===== src/rtl/seq_mult_pkg.sv =====
// Shared types and helpers for the parametrised sequential shift-add multiplier.
package seq_mult_pkg;

   localparam int unsigned MAX_W = 32;

   typedef enum logic [2:0] {
      IDLE = 3'd0,
      CALC = 3'd1,
      FIX  = 3'd2,
      DONE = 3'd3
   } state_e;

   // Two's-complement magnitude; callers truncate to their own operand width.
   function automatic logic [MAX_W-1:0] abs_val(input logic [MAX_W-1:0] x, input logic neg);
      return neg ? MAX_W'(-x) : x;
   endfunction

endpackage


===== src/rtl/seq_mult_param_if.sv =====
// Start/busy/done handshake and operand/result bus of the sequential multiplier.
interface seq_mult_param_if #(
   parameter int unsigned WIDTH = 8
) ();

   logic                 start;
   logic                 signed_mode;
   logic [WIDTH-1:0]     a;
   logic [WIDTH-1:0]     b;
   logic                 busy;
   logic                 done;
   logic [2*WIDTH-1:0]   prod;

   modport master (
      output start, signed_mode, a, b,
      input  busy, done, prod
   );

   modport slave (
      input  start, signed_mode, a, b,
      output busy, done, prod
   );

endinterface


===== src/rtl/seq_mult_param_shift_add_dp.sv =====
// Shift-add datapath: accumulator, multiplier shift register and (WIDTH+1)-bit adder.
module shift_add_dp #(
   parameter int unsigned WIDTH = 8
) (
   input  logic                 clk,
   input  logic                 rst,
   input  logic                 load,
   input  logic                 step,
   input  logic [WIDTH-1:0]     mcand_in,
   input  logic [WIDTH-1:0]     mplr_in,
   output logic [2*WIDTH-1:0]   prod_raw
);

   logic [WIDTH:0]   acc_q, acc_d, sum;
   logic [WIDTH-1:0] mcand_q, mcand_d;
   logic [WIDTH-1:0] mplr_q, mplr_d;

   // Add when the multiplier LSB is set, then shift {acc,mplr} right with the carry kept.
   always_comb begin
      sum     = acc_q + (mplr_q[0] ? {1'b0, mcand_q} : '0);
      acc_d   = acc_q;
      mcand_d = mcand_q;
      mplr_d  = mplr_q;
      if (load) begin
         acc_d   = '0;
         mcand_d = mcand_in;
         mplr_d  = mplr_in;
      end else if (step) begin
         acc_d  = {1'b0, sum[WIDTH:1]};
         mplr_d = {sum[0], mplr_q[WIDTH-1:1]};
      end
   end

   always_ff @(posedge clk or posedge rst) begin
      if (rst) begin
         acc_q   <= '0;
         mcand_q <= '0;
         mplr_q  <= '0;
      end else begin
         acc_q   <= acc_d;
         mcand_q <= mcand_d;
         mplr_q  <= mplr_d;
      end
   end

   assign prod_raw = {acc_q[WIDTH-1:0], mplr_q};

endmodule


===== src/rtl/seq_mult_param.sv =====
// Sequential shift-add multiplier, unsigned or two's-complement, fixed WIDTH+2 cycle latency.
module seq_mult_param
   import seq_mult_pkg::*;
#(
   parameter int unsigned WIDTH = 8
) (
   input  logic           clk,
   input  logic           rst,
   seq_mult_param_if.slave bus
);

   localparam int unsigned CNT_W = $clog2(WIDTH + 1);
   localparam int unsigned PW    = 2 * WIDTH;

   state_e            state_q, state_d;
   logic [CNT_W-1:0]  cnt_q, cnt_d;
   logic              neg_q, neg_d;
   logic              busy_q, busy_d;
   logic              done_q, done_d;
   logic [PW-1:0]     prod_q, prod_d;
   logic [PW-1:0]     prod_raw;
   logic              dp_load, dp_step;
   logic              a_neg, b_neg;
   logic [WIDTH-1:0]  mcand_in, mplr_in;

   // Operands enter the datapath as magnitudes; the sign is reapplied in FIX.
   always_comb begin
      a_neg    = bus.signed_mode & bus.a[WIDTH-1];
      b_neg    = bus.signed_mode & bus.b[WIDTH-1];
      mcand_in = WIDTH'(abs_val(MAX_W'(bus.a), a_neg));
      mplr_in  = WIDTH'(abs_val(MAX_W'(bus.b), b_neg));
   end

   always_comb begin
      state_d = state_q;
      cnt_d   = cnt_q;
      neg_d   = neg_q;
      busy_d  = busy_q;
      prod_d  = prod_q;
      done_d  = (state_q == DONE);
      dp_load = 1'b0;
      dp_step = 1'b0;
      case (state_q)
         IDLE: begin
            if (bus.start) begin
               state_d = CALC;
               cnt_d   = '0;
               neg_d   = a_neg ^ b_neg;
               busy_d  = 1'b1;
               dp_load = 1'b1;
            end
         end
         CALC: begin
            dp_step = 1'b1;
            cnt_d   = CNT_W'(cnt_q + 1'b1);
            if (cnt_q == CNT_W'(WIDTH - 1)) state_d = FIX;
         end
         FIX: begin
            prod_d  = neg_q ? -prod_raw : prod_raw;
            busy_d  = 1'b0;
            state_d = DONE;
         end
         DONE:    state_d = IDLE;
         default: state_d = IDLE;
      endcase
   end

   always_ff @(posedge clk or posedge rst) begin
      if (rst) begin
         state_q <= IDLE;
         cnt_q   <= '0;
         neg_q   <= 1'b0;
         busy_q  <= 1'b0;
         done_q  <= 1'b0;
         prod_q  <= '0;
      end else begin
         state_q <= state_d;
         cnt_q   <= cnt_d;
         neg_q   <= neg_d;
         busy_q  <= busy_d;
         done_q  <= done_d;
         prod_q  <= prod_d;
      end
   end

   shift_add_dp #(.WIDTH(WIDTH)) u_dp (
      .clk      (clk),
      .rst      (rst),
      .load     (dp_load),
      .step     (dp_step),
      .mcand_in (mcand_in),
      .mplr_in  (mplr_in),
      .prod_raw (prod_raw)
   );

   assign bus.busy = busy_q;
   assign bus.done = done_q;
   assign bus.prod = prod_q;

endmodule


===== src/flat_wrapper.sv =====
// flat-port wrapper written by rule: the top's interface ports become plain ports
module seq_mult_param_flat import seq_mult_pkg::*;
#(
   parameter int unsigned WIDTH = 8
)
  (clk, rst, bus_start, bus_signed_mode, bus_a, bus_b, bus_busy, bus_done, bus_prod);
  seq_mult_param_if #(.WIDTH(WIDTH)) bus_i ();
  input  logic clk;
  input  logic rst;
  input wire logic [$bits(bus_i.start)-1:0] bus_start;
  input wire logic [$bits(bus_i.signed_mode)-1:0] bus_signed_mode;
  input wire logic [$bits(bus_i.a)-1:0] bus_a;
  input wire logic [$bits(bus_i.b)-1:0] bus_b;
  output wire logic [$bits(bus_i.busy)-1:0] bus_busy;
  output wire logic [$bits(bus_i.done)-1:0] bus_done;
  output wire logic [$bits(bus_i.prod)-1:0] bus_prod;
  assign bus_i.start = bus_start;
  assign bus_i.signed_mode = bus_signed_mode;
  assign bus_i.a = bus_a;
  assign bus_i.b = bus_b;
  assign bus_busy = bus_i.busy;
  assign bus_done = bus_i.done;
  assign bus_prod = bus_i.prod;
  seq_mult_param #(.WIDTH(WIDTH)) u_core (.clk(clk), .rst(rst), .bus(bus_i));
endmodule

===== config.mk =====
export PLATFORM = ihp-sg13g2
export DESIGN_NAME = seq_mult_param_flat
export DESIGN_NICKNAME = d
export VERILOG_FILES = /design/src/rtl/seq_mult_pkg.sv /design/src/rtl/seq_mult_param_if.sv /design/src/rtl/seq_mult_param_shift_add_dp.sv /design/src/rtl/seq_mult_param.sv /design/src/flat_wrapper.sv
export SDC_FILE = /design/constraint.sdc
export NUM_CORES = 1
export LEC_CHECK = 0
export ABC_AREA = 1
export BUFFER_PORTS_ARGS = -buffer_cell sg13g2_buf_2
export CORE_ASPECT_RATIO = 1.5
export CORE_MARGIN = 22
export CORE_UTILIZATION = 50
export CTS_CLUSTER_DIAMETER = 150
export CTS_CLUSTER_SIZE = 4
export DETAILED_ROUTE_END_ITERATION = 16
export HOLD_SLACK_MARGIN = 0.05
export PLACE_DENSITY = 0.83
export SYNTH_ARGS = -nofsm -noshare
export SYNTH_HDL_FRONTEND = slang
export SYNTH_SLANG_ARGS = --single-unit

===== constraint.sdc =====
create_clock -name clk -period 2.05 [get_ports clk]
set_input_delay 0.41 -clock clk [delete_from_list [all_inputs] [get_ports clk]]
set_output_delay 0.41 -clock clk [all_outputs]
set_load 0.02 [all_outputs]

==> results.md, run 1 <==
- Status: complete, no violations
- CTS tree: done
- Ys Warns: 1
- Worst skew pair latency: 0.23 ns
- Die ar.: 20500 sq um
- Max-fanout violation count: 0
- Diodes inserted: 0
- Area of the core: 9390 sq um
- DP HPWL: 6.72 mm
- Largest cells by area after synthesis: dfrbpq_1, a21oi_1, nand2_1
- Hold bufs inserted after CTS: 0
- F_max: 618 MHz
- Post-layout nets: 407
- Overflow after GRT: 0
- Chip width: 124 microns
- CP top delay family: simple AND/OR/NAND/NOR gates
- Final WL: 8.29 mm
- Post-synthesis net count: 348
- Tmin final: 1.62 ns
- Placed Area: 5250 sq um
- Clk root buf: buf_4
- CP arrival: 1.74 ns
- Most numerous cell in the Yosys netlist: dfrbpq_1
- Total power: 3.70 mW
- Clock Skews: 0.00294 ns
- DRC Markers: 0
- Final hold violation count: 0
- Lkg Pwr: 270 nW
- Initial Util: 51.6%
- Most common cell on crit path: nand2_1
- Area grow syn2layout: 11.8%
- CTS H-tree lvls: 3
- Pre-CTS setup slack: 0.464 ns
- Initial DRC count: 106
- Row cnt: 31
- Largest net degree at the start of global routing: 9
- Worst path buffer plus inverter count: 1
- Critical path endpoint category: flip-flop
- Critical Path Max Stage Delay: 0.23 ns
- Cells after Synth: 328
- Port Buf Inserts: 37
- Synth Area per Inst: 14.8 sq um
- Antenna Nets Post-Route: 0
- Endpoints failing setup: 0
- Hold Crit Class: reg2reg
- Commonest cells post-synth: dfrbpq_1, a21oi_1, nand2_1, nor2_1, inv_1
- Pwr Density: 683 nW/um^2
- CP Max Fanout: 8
- GRT Overall Usage: 5.87%
- Ys flop type: dfrbpq_1
- Number of synthesized register bits: 49
- Seq/Total Area, Yosys: 49.6%
- Max_slew headroom: 87.1%
- Maximum clock insertion buffer count: 2
- Metal3 GRT Util: 7.91%
- Mean routed wirelength per cell: 21.2 microns
- Clk slew on worst S/H paths: 0.05 ns
- Worst setup margin: 0.431 ns
- Post-CTS setup buffer count: 0
- Cell area after layout: 5410 sq um
- Metal4 Resource Use GR: 0%
- GPL Wtd Cong: 0.507
- Via Count: 2320
- CP max stage cell: dfrbpq_1
- Top cell type's share of synthesized area: 49.6%
- Filler instances: 531
- Initial antenna violation count: 0
- Clock sinks: 49
- CTS resizes: 0
- Metal2 Use GR: 16.9%
- RSZ-0062 raised after global routing: no
- Worst Path Required: 2.17 ns
- Crit path launch type: flip-flop
- Worst slew pin tran: 0.323 ns
- Total of max-cap violations: 0
- I/O pins: 38
- Initial DRT Pass Iterations: 4
- Pins Over Slew Limit: 0
- Gr busiest metal: Metal2
- Area leader, netlist: dfrbpq_1
- Netlist Area Pre-Place: 4840 sq um
- Share of layout cells above drive strength 1: 13.3%
- First-pass GRT wire length: 13.4 mm
- TritonCTS Buffers: 9
- Die H: 165 microns
- Period utilization: 79.0%
- Distinct cells, synth: 20
- Vias in the first global route: 2182
- Vias per cell: 5.92
- Setup CP Type: reg2reg
- Tapcell Cnt: 0
- CP cell instances: buf_1, nand3_1, nor2b_1, nand2_1, nand2_1, nand2_1, nand2_1, nand2_1, nand2_1, nand2_1, nand2_1, nand2_1, nand2_1, nand2_1, nand3_1, nand2_1
- Max IR drop VDD: 7.37 mV
- Setup TNS: 0 ns
report_power, final:
| group | switching, mW | internal [mW] |
|---|---|---|
| clock | 0.204 | 0.172 |
| combinational | 0.762 | 0.471 |
| sequential | 0.216 | 1.87 |
| total | 1.18 | 2.52 |
worst reg2reg max path, stage by stage (launching register included):
cell and delay (ns):
dfrbpq_1 0.23, buf_1 0.19, nand3_1 0.12, nor2b_1 0.12
nand2_1 0.05, nand2_1 0.09, nand2_1 0.05, nand2_1 0.08
nand2_1 0.05, nand2_1 0.08, nand2_1 0.05, nand2_1 0.08
nand2_1 0.07, nand2_1 0.08, nand2_1 0.05, nand3_1 0.07
nand2_1 0.04
per-stage QoR:
step,instances,hold WS (ns),util [%]
after floorplan,328,0.268,-
after global placement,376,0.278,55.8
after detailed placement,376,0.290,55.8
after CTS,392,0.303,57.6
after global routing,392,0.320,57.6
final,392,0.301,57.6
metal layers:
layer	vias to the layer above	part of all wire (%)	wire length [microns]
Metal1	1254	-	-
Metal2	1026	57	4730
Metal3	40	40	3350
Metal4	0	2.5	210
Metal5	-	0	0
layout make-up:
type	count	area (sq um)	area share, %
flip-flops and latches	49	2400	44.3
multi-input cells	233	2160	39.9
repair buffers	58	490	9.05
inverters	36	196	3.62
clock buffers	9	131	2.41
clock inverters	7	38.1	0.704
cells by family after synthesis:
kind of cell           count (synthesis)  synth area share [%]
AND/OR/NAND/NOR                      124                  21.1
AO/OA/AOI/OAI                         85                  16.3
flip-flops                            49                  49.6
buffers and inverters                 46                  5.88
XOR/XNOR                              24                  7.19
registers in the layout, summed over array words and instances, names as in the netlist:
signal	cells
u_core.bus.done	1
u_core.u_dp.mplr_q	8
u_core.bus.busy	1
u_core.bus.prod	16
u_core.cnt_q	4
u_core.state_q	2
u_core.neg_q	1
u_core.u_dp.mcand_q	8
u_core.u_dp.acc_q	8
worst paths after layout:
path                       depth (start not counted)              endpoint  slack (ns)                   from
max reg2reg                                       16  u_core.u_dp.acc_q[6]        0.43  u_core.u_dp.mplr_q[0]
min in group asynchronous                          2       u_core.cnt_q[0]        0.54                    rst
min                                                2       u_core.bus.busy        0.30        u_core.bus.busy
max in group asynchronous                          4   u_core.bus.prod[11]        0.98                    rst
max                                               16  u_core.u_dp.acc_q[6]        0.43  u_core.u_dp.mplr_q[0]
min reg2reg                                        2       u_core.bus.busy        0.30        u_core.bus.busy
layout by cell type (no fill, tap or decap):
cell / count
buf_2: 38
o21ai_1: 31
a22oi_1: 9
nand3b_1: 4
inv_1: 43
xnor2_1: 18
buf_4: 9
xor2_1: 6
buf_1: 20
nor2b_1: 7
nand4_1: 3
a21oi_1: 44
nand3_1: 19
nand2b_2: 1
a21o_1: 1
nor3_2: 2
nand2b_1: 4
nor2_2: 2
nand2_1: 42
dfrbpq_1: 49
nor2_1: 40
No activity file was read; power rests on OpenSTA's default activity.
==> inputs of run 2 (changes only) <==
--- a/config.mk
+++ b/config.mk
@@ -14,7 +14,7 @@
 export CTS_CLUSTER_SIZE = 4
 export DETAILED_ROUTE_END_ITERATION = 16
 export HOLD_SLACK_MARGIN = 0.05
-export PLACE_DENSITY = 0.83
+export PLACE_DENSITY = 0.86
 export SYNTH_ARGS = -nofsm -noshare
 export SYNTH_HDL_FRONTEND = slang
 export SYNTH_SLANG_ARGS = --single-unit
==> constraint.sdc (replaced) <==
create_clock -name clk -period 1.35 [get_ports clk]
set_input_delay 0.27 -clock clk [delete_from_list [all_inputs] [get_ports clk]]
set_output_delay 0.27 -clock clk [all_outputs]
set_load 0.02 [all_outputs]
==> run 2 against run 1 <==
  * Sequential power grew 52%
  * Sequential share of layout area decreased by 2.2 points
  * Wire length up 7.4%
  * Clock-buffer cell count did not move
  * Non-clock buffer count is 25 higher
  * Clock power is 53% higher
  * Power up 60%
  * Maximum frequency rose by 23%
  * Critical endpoint is now u_core.u_dp.acc_q[5]
  * Largest power group unchanged
==> results.md, run 2 (synthesis gave the netlist of run 1 again) <==
- Status: complete, no violations
- Final hold violation count: 0 (unchanged)
- Filler instances: 523 (-1.5%)
- Area of the core: 9390 sq um (unchanged)
- Initial Util: 51.6% (unchanged)
- Pwr Density: 1040 nW/um^2 (+52%)
- Reg2reg end: u_core.u_dp.acc_q[5]
- Hold Crit Class: in2reg
- Initial DRC count: 171 (+61%)
- Vias in the first global route: 2351 (+7.7%)
- Chip width: 124 microns (unchanged)
- Clk root buf: buf_4
- Endpoints failing setup: 0 (unchanged)
- Final std cells w/o fill: 417 (+6.4%)
- Final WL: 8.91 mm (+7.4%)
- Hold bufs inserted after CTS: 0 (unchanged)
- Max IR drop VDD: 16.5 mV (+120%)
- Routed wl Metal4: 290 microns (+38%)
- Maximum clock insertion buffer count: 2 (unchanged)
- Row cnt: 31 (unchanged)
- R2R setup slack: 0.03 ns (-0.40 ns)
- Hold Crit Start: bus_a[7]
- Placed cell count: 399 (+6.1%)
- Worst skew pair latency: 0.24 ns (about the same)
- Crit path launch type: flip-flop
- Initial antenna violation count: 0 (unchanged)
- GRT Overall Usage: 6.19% (+0.32 points)
- CTS H-tree lvls: 3 (unchanged)
- CTS tree: done
- Mean routed wirelength per cell: 21.4 microns (+1.0%)
- Post-layout nets: 432 (+6.1%)
- Hold Path Sink: u_core.u_dp.mcand_q[7]
- Most frequent cells in the layout: dfrbpq_1, inv_1, a21oi_1
- Antenna Nets Post-Route: 0 (unchanged)
- First-pass GRT wire length: 14.1 mm (+5.4%)
- Clock sinks: 49 (unchanged)
- Max-fanout violation count: 0 (unchanged)
- Overflow after GRT: 0 (unchanged)
- Max_slew headroom: 90.5% (+3.4 points)
- Tapcell Cnt: 0 (unchanged)
- Clk slew on worst S/H paths: 0.05 ns (about the same)
- Die ar.: 20500 sq um (unchanged)
- Setup TNS: 0 ns (unchanged)
- RR Startpoint: u_core.u_dp.mplr_q[0]
- Initial DRT Pass Iterations: 4 (unchanged)
- WL Metal2: 5.14 mm (+8.5%)
- R2R depth: 15 (-1)
- Worst Path Required: 1.47 ns (-0.70 ns)
- Lkg Pwr: 256 nW (-5.2%)
- RSZ-0062 raised after global routing: yes
- Total of max-cap violations: 0 (unchanged)
- DRC Markers: 0 (unchanged)
- Worst slew pin tran: 0.237 ns (-0.0856 ns)
- Largest net degree at the start of global routing: 9 (unchanged)
- GPL Wtd Cong: 0.508 (+0.26%)
- DP HPWL: 6.94 mm (+3.3%)
- Critical path endpoint category: flip-flop
- WL Metal3: 3.48 mm (+3.9%)
- Max reg flops: 16 (unchanged)
- TritonCTS Buffers: 9 (unchanged)
- Via Count: 2403 (+3.6%)
- Share of layout cells above drive strength 1: 17.7% (+4.5 points)
- Diodes inserted: 0 (unchanged)
- CP arrival: 1.44 ns (-0.30 ns)
- CP Max Fanout: 7 (-1)
- Final Util: 60.8% (+3.2 points)
- Pins Over Slew Limit: 0 (unchanged)
- Tmin final: 1.32 ns (-0.301 ns)
- Setup CP Type: reg2reg
- WHS Path Cells: 3 (+1)
- I/O pins: 38 (unchanged)
- Area grow syn2layout: 17.9%
- Clock Skews: 0.00256 ns (-0.000378 ns)
- Vias per cell: 5.76 (-2.6%)
- F_max: 759 MHz (+23%)
- Port Buf Inserts: 37 (unchanged)
- Commonest non-fill, non-tap cell in the layout: dfrbpq_1
- Period utilization: 97.6% (+19 points)
- Die H: 165 microns (unchanged)
## run 2: worst max path at each step
stage | from | to | slack [ns] | cells past startpoint
after floorplan | u_core.u_dp.mplr_q[0] | u_core.bus.prod[15] | -0.03 | 11
after global placement | u_core.u_dp.mplr_q[0] | u_core.u_dp.acc_q[5] | 0.05 | 14
after detailed placement | u_core.u_dp.mplr_q[0] | u_core.u_dp.acc_q[7] | -0.01 | 14
after CTS | u_core.u_dp.mplr_q[0] | u_core.u_dp.acc_q[7] | 0.003 | 15
after global routing | u_core.u_dp.mplr_q[0] | u_core.bus.prod[15] | -0.09 | 10
final | u_core.u_dp.mplr_q[0] | u_core.u_dp.acc_q[5] | 0.03 | 15
## run 2: worst max-delay path, cell delays in order, from the launching register on
cell	delay [ns]
dfrbpq_2	0.21
buf_8	0.08
nand3_1	0.09
o21ai_1	0.15
nand2_1	0.10
nand2_2	0.05
nand2_2	0.05
nand2_2	0.04
nand2_2	0.05
nand2_2	0.04
nand2_2	0.05
nand2_2	0.04
buf_2	0.08
a21oi_2	0.05
o21ai_1	0.06
o21ai_1	0.06
## run 2: metrics by stage
| stage | instance area [sq um] | setup WS (ns) | total power, mW | hold slack, ns |
|---|---|---|---|---|
| 2_1_floorplan | 4840 | -0.0274 | 4.51 | 0.268 |
| 3_3_place_gp | 5470 | 0.0528 | 5.13 | 0.280 |
| 3_5_place_dp | 5470 | -0.0144 | 5.25 | 0.283 |
| 4_1_cts | 5640 | 0.00344 | 5.83 | 0.195 |
| 5_1_grt | 5710 | -0.0892 | 6.31 | 0.198 |
| 6_report | 5710 | 0.0324 | 5.93 | 0.211 |
## run 2: report_power, final
group,total (mW),internal (mW),switching [mW]
Clock,0.574,0.261,0.313
Sequential,3.17,2.86,0.313
Combinational,2.19,0.868,1.32
Total,5.93,3.99,1.95
## run 2: per-layer routing
metal   track usage (%)  part of all wire (%)  vias to the layer above
Metal1                -                     -                     1297
Metal4                0                   3.3                        0
Metal2             17.6                    58                     1042
Metal3             8.49                    39                       64
Metal5                0                     0                        -
## run 2: layout make-up
| cell class | instances | area, sq um | share of cell area (%) |
|---|---|---|---|
| flip-flops and latches | 49 | 2400 | 42.1 |
| multi-input cells | 233 | 2210 | 38.7 |
| repair buffers | 83 | 731 | 12.8 |
| inverters | 36 | 196 | 3.43 |
| clock buffers | 9 | 131 | 2.29 |
| clock inverters | 7 | 38.1 | 0.667 |
## run 2: timing repair
item / 4_1_cts / 5_1_grt
resized for setup: 1 / 17
setup endpoints to repair: 2 / 8
hold endpoints to repair: 0 / 0
setup buffers: 0 / 2
cloned: 0 / 0
pin swaps: 1 / 2
==> inputs of run 3 (changes only) <==
--- a/config.mk
+++ b/config.mk
@@ -7,7 +7,6 @@
 export LEC_CHECK = 0
 export ABC_AREA = 1
 export BUFFER_PORTS_ARGS = -buffer_cell sg13g2_buf_2
-export CORE_ASPECT_RATIO = 1.5
 export CORE_MARGIN = 22
 export CORE_UTILIZATION = 50
 export CTS_CLUSTER_DIAMETER = 150
==> run 3 against run 2 <==
  * The run now ends with negative setup slack unresolved
  * Global-route usage hardly changed
  * Utilization is 1.3 points higher
  * Maximum frequency is 4.6% lower
  * Sequential share of layout area is 0.29 points lower
  * Cell count is 1.7% higher
  * Non-clock buffer count is 7 higher
  * Power is 1.4% higher
  * Largest cell class unchanged
==> results.md, run 3 (synthesis gave the netlist of run 1 again) <==
- DRC Markers: 0 (unchanged)
- Initial DRT Pass Iterations: 4 (unchanged)
- Tapcell Cnt: 0 (unchanged)
- Port Buf Inserts: 37 (unchanged)
- Worst Path Required: 1.45 ns (-0.02 ns)
- Failing checks: negative setup slack
- Final hold violation count: 0 (unchanged)
- Placed Area: 5440 sq um (-0.50%)
- RR Startpoint: u_core.u_dp.mplr_q[0]
- Area of the core: 9250 sq um (-1.5%)
- Row cnt: 25 (-19%)
- Clock Skews: 0.00844 ns (+0.00588 ns)
- GRT Overall Usage: 6.16% (-0.029 points)
- Initial antenna violation count: 0 (unchanged)
- Hold Crit Class: in2reg
- Via Count: 2426 (+0.96%)
- Crit path launch type: flip-flop
- CTS H-tree lvls: 3 (unchanged)
- TritonCTS Buffers: 9 (unchanged)
- First-pass GRT wire length: 14.1 mm (+0.26%)
- Max IR drop VDD: 12.5 mV (-24%)
- Hold Path Sink: u_core.u_dp.mcand_q[7]
- DP HPWL: 7.01 mm (+0.99%)
- Max reg flops: 16 (unchanged)
- Clk slew on worst S/H paths: 0.05 ns (about the same)
- Vias per cell: 5.72 (-0.71%)
- R2R setup slack: -0.03 ns (-0.06 ns)
- Critical path endpoint category: flip-flop
- Most frequent cells in the layout: dfrbpq_1, buf_2, inv_1
- Mean routed wirelength per cell: 21.2 microns (-0.65%)
- I/O pins: 38 (unchanged)
- Hold Crit Start: bus_a[7]
- Final WL: 9.00 mm (+1.0%)
- Largest net degree at the start of global routing: 9 (unchanged)
- Worst setup margin: -0.0317 ns (-0.0641 ns)
- Tmin final: 1.38 ns (+0.0641 ns)
- Total of max-cap violations: 0 (unchanged)
- CTS tree: done
- Max-fanout violation count: 0 (unchanged)
- Setup TNS: -0.0669 ns (-0.0669 ns)
- Vias in the first global route: 2457 (+4.5%)
- Die ar.: 20300 sq um (-0.88%)
- Endpoints failing setup: 4 (+4)
- GPL Wtd Cong: 0.511 (+0.63%)
- Worst slew pin tran: 0.206 ns (-0.0307 ns)
- Chip width: 142 microns (+15%)
- CP arrival: 1.49 ns (+0.05 ns)
- Overflow after GRT: 0 (unchanged)
- Clk root buf: buf_4
- Area grow syn2layout: 18.7%
- Setup CP Type: reg2reg
- Period utilization: 102% (+4.7 points)
- F_max: 724 MHz (-4.6%)
- R2R depth: 10 (-5)
- Maximum clock insertion buffer count: 2 (unchanged)
- Pwr Density: 1050 nW/um^2 (+0.67%)
- Antenna Nets Post-Route: 0 (unchanged)
- Reg2reg end: u_core.bus.prod[13]
- Cell area after layout: 5750 sq um (+0.70%)
- Initial DRC count: 176 (+2.9%)
- Pins Over Slew Limit: 0 (unchanged)
- Initial Util: 52.4% (+0.78 points)
- Filler instances: 481 (-8.0%)
- Commonest non-fill, non-tap cell in the layout: dfrbpq_1
- Share of layout cells above drive strength 1: 18.6% (+0.89 points)
- RSZ-0062 raised after global routing: yes
- Diodes inserted: 0 (unchanged)
- Max_slew headroom: 91.8% (+1.2 points)
- WHS Path Cells: 3 (unchanged)
- Clock sinks: 49 (unchanged)
- CP Max Fanout: 4 (-3)
- Worst skew pair latency: 0.23 ns (about the same)
- Lkg Pwr: 251 nW (-2.0%)
- Die H: 142 microns (-13%)
- Post-layout nets: 439 (+1.6%)
- Status: finished with violations
run 3: per-layer routing:
| metal | global-route usage (%) | wire length [microns] |
|---|---|---|
| Metal2 | 14.8 | 4360 |
| Metal3 | 10.3 | 4350 |
| Metal4 | 0 | 288 |
| Metal5 | 0 | 0 |
run 3: cell type report:
type	count	area (sq um)	area share (%)
clock inverters	7	38.1	0.662
clock buffers	9	131	2.27
flip-flops and latches	49	2400	41.8
multi-input cells	233	2220	38.5
repair buffers	90	767	13.3
inverters	36	196	3.41
run 3: worst max-delay path by stage:
stage | start | cells after the start | to
2_1_floorplan | u_core.u_dp.mplr_q[0] | 11 | u_core.bus.prod[15]
3_3_place_gp | u_core.u_dp.mplr_q[0] | 16 | u_core.u_dp.acc_q[6]
3_5_place_dp | u_core.u_dp.mplr_q[0] | 16 | u_core.u_dp.acc_q[6]
4_1_cts | u_core.u_dp.mplr_q[0] | 16 | u_core.u_dp.acc_q[6]
5_1_grt | u_core.u_dp.mplr_q[0] | 10 | u_core.bus.prod[14]
6_report | u_core.u_dp.mplr_q[0] | 10 | u_core.bus.prod[13]
run 3: metrics by stage:
step | setup slack, ns | util, % | hold slack (ns) | total power, mW | instances
2_1_floorplan | -0.0274 | - | 0.268 | 4.51 | 328
3_3_place_gp | 0.0809 | 58.8 | 0.281 | 5.16 | 398
3_5_place_dp | -0.0242 | 58.8 | 0.286 | 5.26 | 398
4_1_cts | 0.00688 | 61.4 | 0.216 | 5.90 | 422
5_1_grt | -0.137 | 62.2 | 0.212 | 6.39 | 424
6_report | -0.0317 | 62.2 | 0.223 | 6.02 | 424
run 3: worst max-delay path, stage by stage (launching register included):
cell and delay, ns:
dfrbpq_2 0.20, buf_2 0.08, nor2_2 0.07, nand4_1 0.14, nor3_2 0.11, nand4_1 0.15
nor3_2 0.15, buf_1 0.12, a21oi_2 0.06, xnor2_1 0.10, a21oi_1 0.07
run 3: what timing repair did:
| action | 4_1_cts | 5_1_grt |
|---|---|---|
| resized for setup | 4 | 17 |
| pin swaps | 1 | 4 |
| hold buffers | 0 | 0 |
| setup buffers | 8 | 6 |
| endpoints found under the setup margin | 3 | 9 |
run 3: power breakdown:
| part | switching [mW] | internal (mW) |
|---|---|---|
| combinational | 1.38 | 0.914 |
| sequential | 0.290 | 2.86 |
| clock | 0.315 | 0.261 |
| total | 1.98 | 4.03 |
